<file path="src/rtl/skid_fifo.sv">
// Registered-output FIFO with flush and registered occupancy count.
// Every output is decoded from registers, so no input reaches an output combinationally.
module skid_fifo #(
    parameter int WIDTH = 16,
    parameter int DEPTH = 4
) (
    input  logic                       i_clock,
    input  logic                       i_reset,
    input  logic [WIDTH-1:0]           i_in_data,
    input  logic                       i_in_valid,
    output logic                       o_in_ready,
    output logic [WIDTH-1:0]           o_out_data,
    output logic                       o_out_valid,
    input  logic                       i_out_ready,
    input  logic                       i_flush,
    output logic [$clog2(DEPTH+1)-1:0] o_count
);

    localparam int PTR_W = $clog2(DEPTH);
    localparam int CNT_W = $clog2(DEPTH + 1);
    localparam logic [PTR_W-1:0] LAST_PTR = PTR_W'(DEPTH - 1);
    localparam logic [CNT_W-1:0] FULL_CNT = CNT_W'(DEPTH);

    // S_INIT keeps the input closed for one cycle after reset is released.
    typedef enum logic [1:0] {
        S_INIT,
        S_EMPTY,
        S_PARTIAL,
        S_FULL
    } state_t;

    state_t state;
    state_t state_next;

    logic [WIDTH-1:0] mem [DEPTH];
    logic [PTR_W-1:0] rd_ptr;
    logic [PTR_W-1:0] wr_ptr;
    logic [CNT_W-1:0] count;
    logic [CNT_W-1:0] count_next;
    logic             push;
    logic             pop;

    function automatic logic [PTR_W-1:0] next_ptr(input logic [PTR_W-1:0] ptr);
        return (ptr == LAST_PTR) ? '0 : ptr + PTR_W'(1);
    endfunction

    assign push = i_in_valid & o_in_ready;
    assign pop  = o_out_valid & i_out_ready;

    always_comb begin
        count_next = count;
        if (push && !pop) begin
            count_next = count + CNT_W'(1);
        end else if (pop && !push) begin
            count_next = count - CNT_W'(1);
        end
    end

    always_ff @(posedge i_clock) begin
        if (i_reset) begin
            state <= S_INIT;
        end else begin
            state <= state_next;
        end
    end

    always_comb begin
        state_next = state;
        if (i_flush || state == S_INIT) begin
            state_next = S_EMPTY;
        end else if (count_next == '0) begin
            state_next = S_EMPTY;
        end else if (count_next == FULL_CNT) begin
            state_next = S_FULL;
        end else begin
            state_next = S_PARTIAL;
        end
    end

    always_comb begin
        o_in_ready  = (state == S_EMPTY) || (state == S_PARTIAL);
        o_out_valid = (state == S_PARTIAL) || (state == S_FULL);
    end

    // Flush and reset only rewind the bookkeeping; stored words are left as-is.
    always_ff @(posedge i_clock) begin
        if (i_reset || i_flush) begin
            count  <= '0;
            rd_ptr <= '0;
            wr_ptr <= '0;
        end else begin
            count <= count_next;
            if (push) begin
                wr_ptr <= next_ptr(wr_ptr);
            end
            if (pop) begin
                rd_ptr <= next_ptr(rd_ptr);
            end
        end
    end

    always_ff @(posedge i_clock) begin
        if (push && !i_reset && !i_flush) begin
            mem[wr_ptr] <= i_in_data;
        end
    end

    assign o_out_data = mem[rd_ptr];
    assign o_count    = count;

endmodule
</file>
<file path="config.mk">
export PLATFORM = ihp-sg13g2
export DESIGN_NAME = skid_fifo
export DESIGN_NICKNAME = d
export VERILOG_FILES = /design/src/rtl/skid_fifo.sv
export SDC_FILE = /design/constraint.sdc
export NUM_CORES = 1
export LEC_CHECK = 0
export BUFFER_PORTS_ARGS = -buffer_cell sg13g2_buf_2
export CORE_MARGIN = 24
export CORE_UTILIZATION = 48
export CTS_CLUSTER_DIAMETER = 100
export CTS_CLUSTER_SIZE = 7
export DETAILED_ROUTE_END_ITERATION = 16
export MAX_ROUTING_LAYER = Metal4
export PLACE_DENSITY = 0.7
export SLEW_MARGIN = 20
export SYNTH_ARGS = -nofsm -noshare
export SYNTH_HDL_FRONTEND = slang
export SYNTH_SLANG_ARGS = --single-unit
</file>
<file path="constraint.sdc">
create_clock -name i_clock -period 1.7 [get_ports i_clock]
set_clock_uncertainty 0.05 [all_clocks]
set_input_delay 0.34 -clock i_clock [delete_from_list [all_inputs] [get_ports i_clock]]
set_output_delay 0.34 -clock i_clock [all_outputs]
set_load 0.01 [all_outputs]
</file>
* After elaboration in Yosys (flattened, before gate mapping)
Memory sizes are Yosys's and may differ from the RTL's. A register that Yosys moved wholly into a read port is not among the register bits.
Cells that the tools add are included.
** Cells by class
- Add/sub/neg operators :: 4
- Equality and inequality tests :: 6
- Multiplexer cells :: 11
- Bitwise operators :: 2
- Reductions and logical operators :: 15
** Operators by type and width (number)
- $eq A2 B2 Y1 const B :: 4
- $mux W2 :: 4
- $mux W3 :: 2
- $mux W1 :: 5
- $add A2 B1 Y2 const B :: 2
- $logic_and A1 B1 Y1 :: 4
- $logic_not A1 Y1 :: 4
- $logic_or A1 B1 Y1 :: 4
- $add A3 B1 Y3 const B :: 1
- $eq A3 B3 Y1 const B :: 1
- $logic_not A3 Y1 :: 1
- $reduce_or A3 Y1 :: 1
- $sub A3 B1 Y3 const B :: 1
- $and A1 B1 Y1 :: 2
- $eq A2 B1 Y1 const B :: 1
- $logic_not A2 Y1 :: 1
** Storage, ports and cells
- Flip-flop bits (word level) :: 9
- Bits in writable memories :: 64
- Input bits :: 21
- Output and inout bits :: 21
- Memories :: 1
** Memory list
- mem :: words 4, bits a word 16, read ports 1, clocked after memory_dff 1, wr ports 1, line 35 : logic [WIDTH-1:0] mem [DEPTH];

* Logic depth before layout (Yosys ltp)
Gate-level depths: netlist of run 1.
- Depth in word-level cells :: 11
- Depth in mapped cells :: 8
- Depth with buffers taken out :: 5

* Worst setup path before layout of run 1
No wires, ideal clock.
- Path type :: register to output
- Start :: register with a tool-made name
- End :: output port o_out_data[10]
- Arrival time :: 959 ps
- Slack :: 351 ps
- Cell stages (with the launch flop) :: 4
- Cell sequence :: dfrbpq_1 > buf_1 > buf_2 > mux4_1
** RTL lines
- end, declared :: line 12 : output logic [WIDTH-1:0] o_out_data,

==> results of run 1 <==
-- final timing paths --
path,endpoint,slack [ns]
max,o_out_data[10],0.09
min,state[0],0.08
min reg2reg,mem[2][5],0.27
max reg2reg,mem[3][14],0.22
-- report_power, final --
part / switching (uW) / total [uW] / internal, uW
Clock: 459 / 1180 / 717
Sequential: 60.3 / 2670 / 2610
Combinational: 166 / 416 / 250
-- worst reg2reg max path, delay by kind of cell, from the launching register on --
kind | cells | stage delay (ns)
and+or+nand+nor | 3 | 0.39
muxes | 1 | 0.22
xor gates and xnor gates | 1 | 0.16
buffers and inverters | 1 | 0.29
DFF | 1 | 0.26
-- sequential cells by signal (all words and copies together) (netlist names), named ones only --
| name | count |
|---|---|
| state | 2 |
| o_count | 3 |
| mem | 64 |
| wr_ptr | 2 |
| rd_ptr | 2 |
-- Yosys cell counts (2+ instances only) --
cell	instances
dfrbpq_1	75
mux2_1	64
mux4_1	16
nor2_1	13
buf_1	7
inv_1	7
xnor2_1	6
a21oi_1	5
a22oi_1	4
buf_4	4
nand3_1	4
o21ai_1	4
and2_1	3
and3_1	3
nand2_2	3
nor2b_1	3
nor3_1	3
xor2_1	3
a221oi_1	2
buf_8	2
nand2_1	2
-- area by class of cell --
| class | instances | area share, % |
|---|---|---|
| inverters | 7 | 0.497 |
| flip-flops and latches | 75 | 47.9 |
| tie cells | 75 | 7.10 |
| multi-input cells | 146 | 31.9 |
| repair buffers | 58 | 7.10 |
| clock buffers | 17 | 5.11 |
| clock inverters | 5 | 0.355 |
-- cell families after synthesis --
kind of cell | Yosys count | synth area share, %
AOI/OAI and AO/OA | 16 | 2.63
muxes | 80 | 28.0
and+or+nand+nor | 41 | 5.96
other | 1 | 0.115
DFF | 75 | 58.0
xor gates and xnor gates | 9 | 2.06
buffers and inverters | 21 | 3.21
-- per-stage QoR --
step           worst slack (ns)  utilization (%)  power, uW  cells  area, sq um
2_1_floorplan             0.351                -       2940    317         6870
3_3_place_gp              0.218             57.6       3110    361         7250
3_5_place_dp              0.199             57.6       3110    361         7250
4_1_cts                  0.0503             61.0       4300    383         7670
5_1_grt                 0.00994             61.0       4410    383         7670
6_report                 0.0898             61.0       4260    383         7670
-- metal layers --
layer	up-vias	share of wire, %	wire length (um)
Metal1	1167	-	-
Metal2	975	54	5460
Metal3	15	45	4600
Metal4	0	0.72	73
Metal5	-	0	0
==> metrics.txt, run 1 <==
outcome complete, but fails checks; failing checks fanout limit; die width 163 um; Routed WL 10.1 mm; initial core utilization approximately half; Crit Path Class flip-flop to primary output; most frequent cells in the layout dfrbpq_1 (75), tiehi (75), mux2_1 (64), buf_2 (43), buf_8 (17); sequential fraction of the synthesis area between 50% and 60%; n_diodes 0; final RePlAce weighted congestion 0.614; Peak supply drop ~0.0053 V; nets between 400 and 500; CP max stage cell dfrbpq_1; Routed WL per cell 26.4 um; hold buffer count at cts 0; port bufs 41; Syn Inst Count 243; clock slew at the register clock pins of the worst setup and hold paths roughly 0.030 ns; vias per std cell between 5 and 6; worst path cell trace buf_4 -> mux4_1 -> buf_2; number of synthesized register bits 75; final setup fails 0; Tap Cells 0; root buf cell buf_4; leading area contributor after synthesis dfrbpq_1; area share of the largest cell type after synthesis 58.0%; DRC 0; Synth cell types 31; largest cells by area after synthesis dfrbpq_1 (58%), mux2_1 (18%), mux4_1 (9.6%); worst-margin pin slew 0.287 ns; clk sinks 75; Final min period 1.61 ns; H-tree depth 4; CTS tree done; DPL Wire Length a little under 8 mm; hold path start i_reset; Max-slew headroom 88.6%; unrepaired setup endpoints after global routing no; total clock buffers created by CTS 17; Fin Setup TNS 0 ns; Lkg Pwr 0.352 uW; Metal3 Use GR 9.19%; max-fanout violation count 1; Die Ht 163 um; global-route wire length before repair 16.3 mm; Resized Gates After CTS 0; Hold Fails Final Rpt 0; CP Max Fanout 6; number of global-route vias before repair 2422; buffer and inverter count on the worst path 2; share of layout cells above drive strength 1 18.3%; worst path arrival time 1.22 ns; clock latency on the worst-skew pair about 0.33 ns; vias post-DR 2157; 1st-iter DRT viols 162; FMAX 0.621 GHz; Area Overhead vs Synth 21.1%; Metal2 GRT Util 13.7%; Worst Path Required about 1.3 ns; number of synthesis warnings 1; total grt overflow 0; CP Launch Type flip-flop; Critical R2R Launch state[0]; post-CTS setup buffer count 0; WP depth 3; Final period util 94.7%; fin. max-slew vios 0; Post-synth top flop dfrbpq_1; mapped cell area 6330 sq um; Metal4 Track Usage GR 0%; fill count 613; largest net degree at the start of global routing 17; WHS Path Cells 2; Syn Area/Cell 26.1 sq um; ANT nets after route 0; Die ar. 26500 sq um; row cnt 29; Total GRT Usage 7.76%; crit-path max cell delay 0.32 ns; R2R depth 6; element type at the critical path end primary output; initial antenna violation count 0; multi-input logic area about 2400 sq um; Hold WS a little under 0.08 ns; Pre-antenna DRT Iters 4; Top Family by Delay on Critical Path flip-flops; Max Cap Viol 0; Power Dens Cells ~560 nW/um^2; Worst Hold Class input port to flip-flop; flip-flop and latch area approximately 3700 sq um; busiest grt layer Metal2; clk buf depth 2; CORE AREA 12600 sq um; IO Pins 42
Note: power is estimated with default switching activity, not from simulation.
==> inputs of run 2 (changes only) <==
--- a/config.mk
+++ b/config.mk
@@ -11,6 +11,7 @@
 export CTS_CLUSTER_DIAMETER = 100
 export CTS_CLUSTER_SIZE = 7
 export DETAILED_ROUTE_END_ITERATION = 16
+export HOLD_SLACK_MARGIN = 0.12
 export MAX_ROUTING_LAYER = Metal4
 export PLACE_DENSITY = 0.7
 export SLEW_MARGIN = 20
==> run 2 against run 1 <==
The flow still finishes with violations (fanout limit). Sequential power about the same. Routed wire length up 0.15%. Non-clock buffer count up 1. First-iteration DRC count up 5.6%. Setup slack about the same. Via count up 0.32%. Core utilization up 0.13 points. Critical path depth unchanged. Sequential share of layout area down 0.10 points. Sequential cell count unchanged.
==> metrics.txt, run 2 (same netlist as run 1, synthesis figures left out) <==
routed length on Metal3 4.59 mm (-0.13%); cell internal pwr 3570 uW (about the same); Power Dens Cells 554 nW/um^2 (-0.18%); port bufs 41 (unchanged); Clk pwr share 27.6% (about the same); initial antenna violation count 0 (unchanged); root buf cell buf_4; global-route wire length before repair 16.3 mm (about the same); Worst Hold Class input port to flip-flop; Die ar. 26500 sq um (unchanged); CORE AREA 12600 sq um (unchanged); max FFs per register 64 (unchanged); Metal4 wire len 91 um (+25%); worst path cell trace buf_4 -> mux4_1 -> buf_2; crit-path max cell delay 0.32 ns (about the same); Crit Path Class flip-flop to primary output; WHS Path Cells 3 (+1); worst hold path endpoint state[0]; hold path start i_flush; R2R Setup Slk 0.22 ns (about the same); 1st-iter DRT viols 171 (+5.6%); DRC 0 (unchanged); worst r2r dst mem[3][14]; Peak supply drop 0.00527 V (about the same); Critical R2R Launch state[0]; setup ws final 0.0902 ns (+0.000335 ns); DPL Wire Length 7.69 mm (unchanged); sequential power share 62.6% (about the same); Fin Setup TNS 0 ns (unchanged); wl on Metal2 5.46 mm (about the same); net switching power 685 uW (about the same); share of layout cells above drive strength 1 18.2% (-0.048 points); fin. max-slew vios 0 (unchanged); Area Overhead vs Synth 21.4%; max-fanout violation count 1 (unchanged); Comb pwr share 9.8% (about the same); pre-CTS setup slack 0.199 ns (unchanged); number of global-route vias before repair 2422 (unchanged); Max Cap Viol 0 (unchanged); CP Max Fanout 6 (unchanged); CTS tree done; failing checks fanout limit; unrepaired setup endpoints after global routing no; die width 163 um (unchanged); Final Cell Area 7680 sq um (+0.21%); Top reg by flops mem; Resized Gates After CTS 0 (unchanged); FMAX 0.621 GHz (about the same); total grt overflow 0 (unchanged); worst path arrival time 1.22 ns (about the same); vias per std cell 5.64 (about the same); worst-margin pin slew 0.287 ns (-0.0000260 ns); Hold Fails Final Rpt 0 (unchanged); Tap Cells 0 (unchanged); total clock buffers created by CTS 17 (unchanged); CP max stage cell dfrbpq_1; most frequent cells in the layout dfrbpq_1 (75), tiehi (75), mux2_1 (64), buf_2 (43), buf_8 (17); clk buf depth 2 (unchanged); nets 402 (+0.25%); switch share 16.1% (about the same); Routed WL 10.1 mm (+0.15%); Final min period 1.61 ns (-0.000334 ns); final setup fails 0 (unchanged); row cnt 29 (unchanged); clock slew at the register clock pins of the worst setup and hold paths 0.03 ns (about the same); largest net degree at the start of global routing 17 (unchanged); element type at the critical path end primary output; placed inst area 7250 sq um (unchanged); Die Ht 163 um (unchanged); outcome complete, but fails checks; Worst Path Required 1.31 ns (about the same); R2R depth 6 (unchanged); Total GRT Usage 7.76% (about the same); Final period util 94.7% (about the same); Max-slew headroom 88.6% (about the same); n_diodes 0 (unchanged); Lkg Pwr 0.351 uW (-0.22%); vias post-DR 2164 (+0.32%); ANT nets after route 0 (unchanged); H-tree depth 4 (unchanged); initial core utilization 50.3% (unchanged); final RePlAce weighted congestion 0.614 (unchanged); IO Pins 42 (unchanged); Pre-antenna DRT Iters 4 (unchanged); CP Launch Type flip-flop; clk sinks 75 (unchanged); clock latency on the worst-skew pair 0.33 ns (about the same); Routed WL per cell 26.4 um (-0.11%)
==> run 2: cell count changes in the layout (fill, tap and decap cells not counted) <==
cell / change
dlygate4sd3_1: +1
==> run 2: metal layers <==
| metal | GRT usage, % | part of all wire, % |
|---|---|---|
| Metal2 | 13.7 | 54 |
| Metal5 | - | 0 |
| Metal4 | 0 | 0.90 |
| Metal3 | 9.19 | 45 |
==> run 2: per-stage QoR <==
stage	util [%]	total power, uW	cells	hold WS, ns
after floorplan	-	2940	317	0.249
after global placement	57.6	3110	361	0.259
after detailed placement	57.6	3110	361	0.260
after CTS	61.1	4300	384	0.135
after global routing	61.1	4420	384	0.136
final	61.1	4260	384	0.155
==> run 2: repair_timing <==
| action | in CTS | in global routing |
|---|---|---|
| hold buffers | 1 | 0 |
| setup buffers | 0 | 0 |
| hold endpoints to repair | 1 | 0 |
==> run 2: worst max-delay path, delay by kind of cell (launching register included) <==
kind | cells | cell delay (ns)
buf+inv | 2 | 0.32
flops | 1 | 0.32
mux | 1 | 0.25
==> run 2: cell type report <==
cell class                      count  area [sq um]
Clock buffer                       17           392
Clock inverter                      5          27.2
Fill cell                         612          4890
Inverter                            7          38.1
Multi-Input combinational cell    146          2450
Sequential cell                    75          3670
Tie cell                           75           544
Timing Repair Buffer               59           561
==> run 2: power groups by stage <==
| stage | combinational, uW | clock, uW | sequential [uW] |
|---|---|---|---|
| final | 418 | 1180 | 2670 |
| after global routing | 465 | 1270 | 2680 |
| after CTS | 427 | 1210 | 2670 |
| after detailed placement | 421 | 0 | 2690 |
| after global placement | 416 | 0 | 2690 |
| after floorplan | 274 | 0 | 2670 |
==> run 2: worst max-delay path by stage <==
| stage | start | to | slack (ns) | cells past startpoint |
|---|---|---|---|---|
| finish | flip-flop | o_out_data[10] | 0.09 | 3 |
| floorplan | flip-flop | o_out_data[10] | 0.35 | 3 |
| global placement | i_in_valid | mem[3][4] | 0.22 | 6 |
| detailed placement | i_in_valid | mem[3][4] | 0.20 | 6 |
| CTS | flip-flop | o_out_data[10] | 0.05 | 3 |
| global route | flip-flop | o_out_data[10] | 0.01 | 3 |
==> inputs of run 3 (changes only) <==
--- a/config.mk
+++ b/config.mk
@@ -14,6 +14,7 @@
 export HOLD_SLACK_MARGIN = 0.12
 export MAX_ROUTING_LAYER = Metal4
 export PLACE_DENSITY = 0.7
+export RECOVER_POWER = 50
 export SLEW_MARGIN = 20
 export SYNTH_ARGS = -nofsm -noshare
 export SYNTH_HDL_FRONTEND = slang
==> run 3 against run 2 <==
The flow still finishes with violations (fanout limit). Clock power about the same. Clock-buffer cell count unchanged. Die area unchanged. Via count is 0.14% lower. Routed wire length is 0.24% higher. Critical endpoint unchanged. Highest routed layer unchanged.
==> metrics.txt, run 3 (same netlist as run 1, synthesis figures left out) <==
post-CTS setup buffer count 0 (unchanged); Final min period 1.61 ns (+0.00289 ns); Pre-antenna DRT Iters 4 (unchanged); Tap Cells 0 (unchanged); total grt overflow 0 (unchanged); element type at the critical path end primary output; DRC 0 (unchanged); routed length on Metal3 4.65 mm (+1.2%); Hold Fails Final Rpt 0 (unchanged); DPL Wire Length 7.69 mm (unchanged); Top reg by flops mem; Peak supply drop 0.00526 V (-0.26%); Routed WL per cell 26.5 um (+0.24%); ANT nets after route 0 (unchanged); Power Dens Cells 557 nW/um^2 (+0.42%); Lkg Pwr 0.351 uW (+0.10%); worst path arrival time 1.22 ns (about the same); outcome complete, but fails checks; Max Cap Viol 0 (unchanged); share of layout cells above drive strength 1 14.6% (-3.6 points); Worst Hold Class input port to flip-flop; IO Pins 42 (unchanged); final RePlAce weighted congestion 0.614 (unchanged); Metal4 wire len 57 um (-37%); vias per std cell 5.63 (-0.14%); CTS tree done; initial core utilization 50.3% (unchanged); die width 163 um (unchanged); max FFs per register 64 (unchanged); fin. max-slew vios 0 (unchanged); max-fanout violation count 1 (unchanged); Worst Path Required 1.31 ns (about the same); worst path cell trace buf_4 -> mux4_1 -> buf_2; clock slew at the register clock pins of the worst setup and hold paths 0.03 ns (about the same); worst-margin pin slew 0.294 ns (+0.00753 ns); unrepaired setup endpoints after global routing no; root buf cell buf_4; initial antenna violation count 0 (unchanged); vias post-DR 2161 (-0.14%); final setup fails 0 (unchanged); total clock buffers created by CTS 17 (unchanged); most frequent cells in the layout dfrbpq_1 (75), tiehi (75), mux2_1 (64), buf_2 (35), buf_1 (20); n_diodes 0 (unchanged); Placed Cells 361 (unchanged); fill count 621 (+1.5%); crit-path max cell delay 0.32 ns (about the same); wl on Metal2 5.46 mm (about the same); nets 402 (unchanged); CP Max Fanout 6 (unchanged); number of global-route vias before repair 2422 (unchanged); Max-slew headroom 88.3% (-0.30 points); H-tree depth 4 (unchanged); failing checks fanout limit; Total GRT Usage 7.76% (unchanged); global-route wire length before repair 16.3 mm (unchanged); Final period util 94.9% (+0.17 points); Die ar. 26500 sq um (unchanged); CP Launch Type flip-flop; Die Ht 163 um (unchanged); clock latency on the worst-skew pair 0.33 ns (about the same); 1st-iter DRT viols 158 (-7.6%); largest net degree at the start of global routing 17 (unchanged); Util after Layout 60.8% (-0.33 points); clk buf depth 2 (unchanged); FMAX 0.620 GHz (-0.18%); Area Overhead vs Synth 20.7%; clk sinks 75 (unchanged); Top Layer Used Metal4; fin cells 384 (unchanged); Routed WL 10.2 mm (+0.24%); port bufs 41 (unchanged); CORE AREA 12600 sq um (unchanged); Fin Setup TNS 0 ns (unchanged); CP max stage cell dfrbpq_1; row cnt 29 (unchanged); Crit Path Class flip-flop to primary output
-- run 3: changes by cell type in the layout (fill, tap and decap cells not counted) --
cell and change:
buf_1 +10, and2_1 +1, nand2_1 +3, buf_2 -8, and2_2 -1, nand2_2 -3
buf_4 -2
-- run 3: report_power, final --
group | switching (uW) | internal, uW
sequential | 60.6 | 2610
combinational | 165 | 248
clock | 458 | 717
-- run 3: what timing repair did --
item / CTS / global route
hold endpoints to repair: 1 / 0
gates resized for setup: 0 / 0
hold buffers: 1 / 0
-- run 3: critical path, delay by kind of cell, from the launching register on --
kind / cells / cell delay, ns
flops: 1 / 0.32
buf+inv: 2 / 0.32
mux: 1 / 0.25
-- run 3: layout make-up --
type | count | area [sq um] | area share [%]
Inverter | 7 | 38.1 | 0.499
Clock buffer | 17 | 392 | 5.13
Sequential cell | 75 | 3670 | 48.1
Tie cell | 75 | 544 | 7.12
Clock inverter | 5 | 27.2 | 0.356
Multi-Input combinational cell | 146 | 2430 | 31.8
Timing Repair Buffer | 59 | 532 | 6.96
-- run 3: metal layers --
layer / GRT usage (%) / vias to the layer above
Metal1: - / 1168
Metal2: 13.7 / 980
Metal3: 9.19 / 13
Metal4: 0 / 0
Metal5: - / -
-- run 3: path summary, 6_finish.rpt --
| path | startpoint | endpoint | slack (ns) | cells past startpoint |
|---|---|---|---|---|
| worst max-delay path | flip-flop | o_out_data[10] | 0.09 | 3 |
| worst min-delay path | i_flush | state[0] | 0.16 | 3 |
| worst max register to register | state[0] | mem[3][14] | 0.17 | 6 |
| worst min register to register | mem[2][5] | mem[2][5] | 0.27 | 1 |
-- run 3: stage by stage --
stage / area, sq um / setup slack [ns] / hold slack (ns) / power, uW
global route: 7640 / 0.00868 / 0.137 / 4410
global placement: 7250 / 0.218 / 0.259 / 3110
CTS: 7680 / 0.0503 / 0.135 / 4300
detailed placement: 7250 / 0.199 / 0.260 / 3110
finish: 7640 / 0.0873 / 0.156 / 4250
floorplan: 6870 / 0.351 / 0.249 / 2940
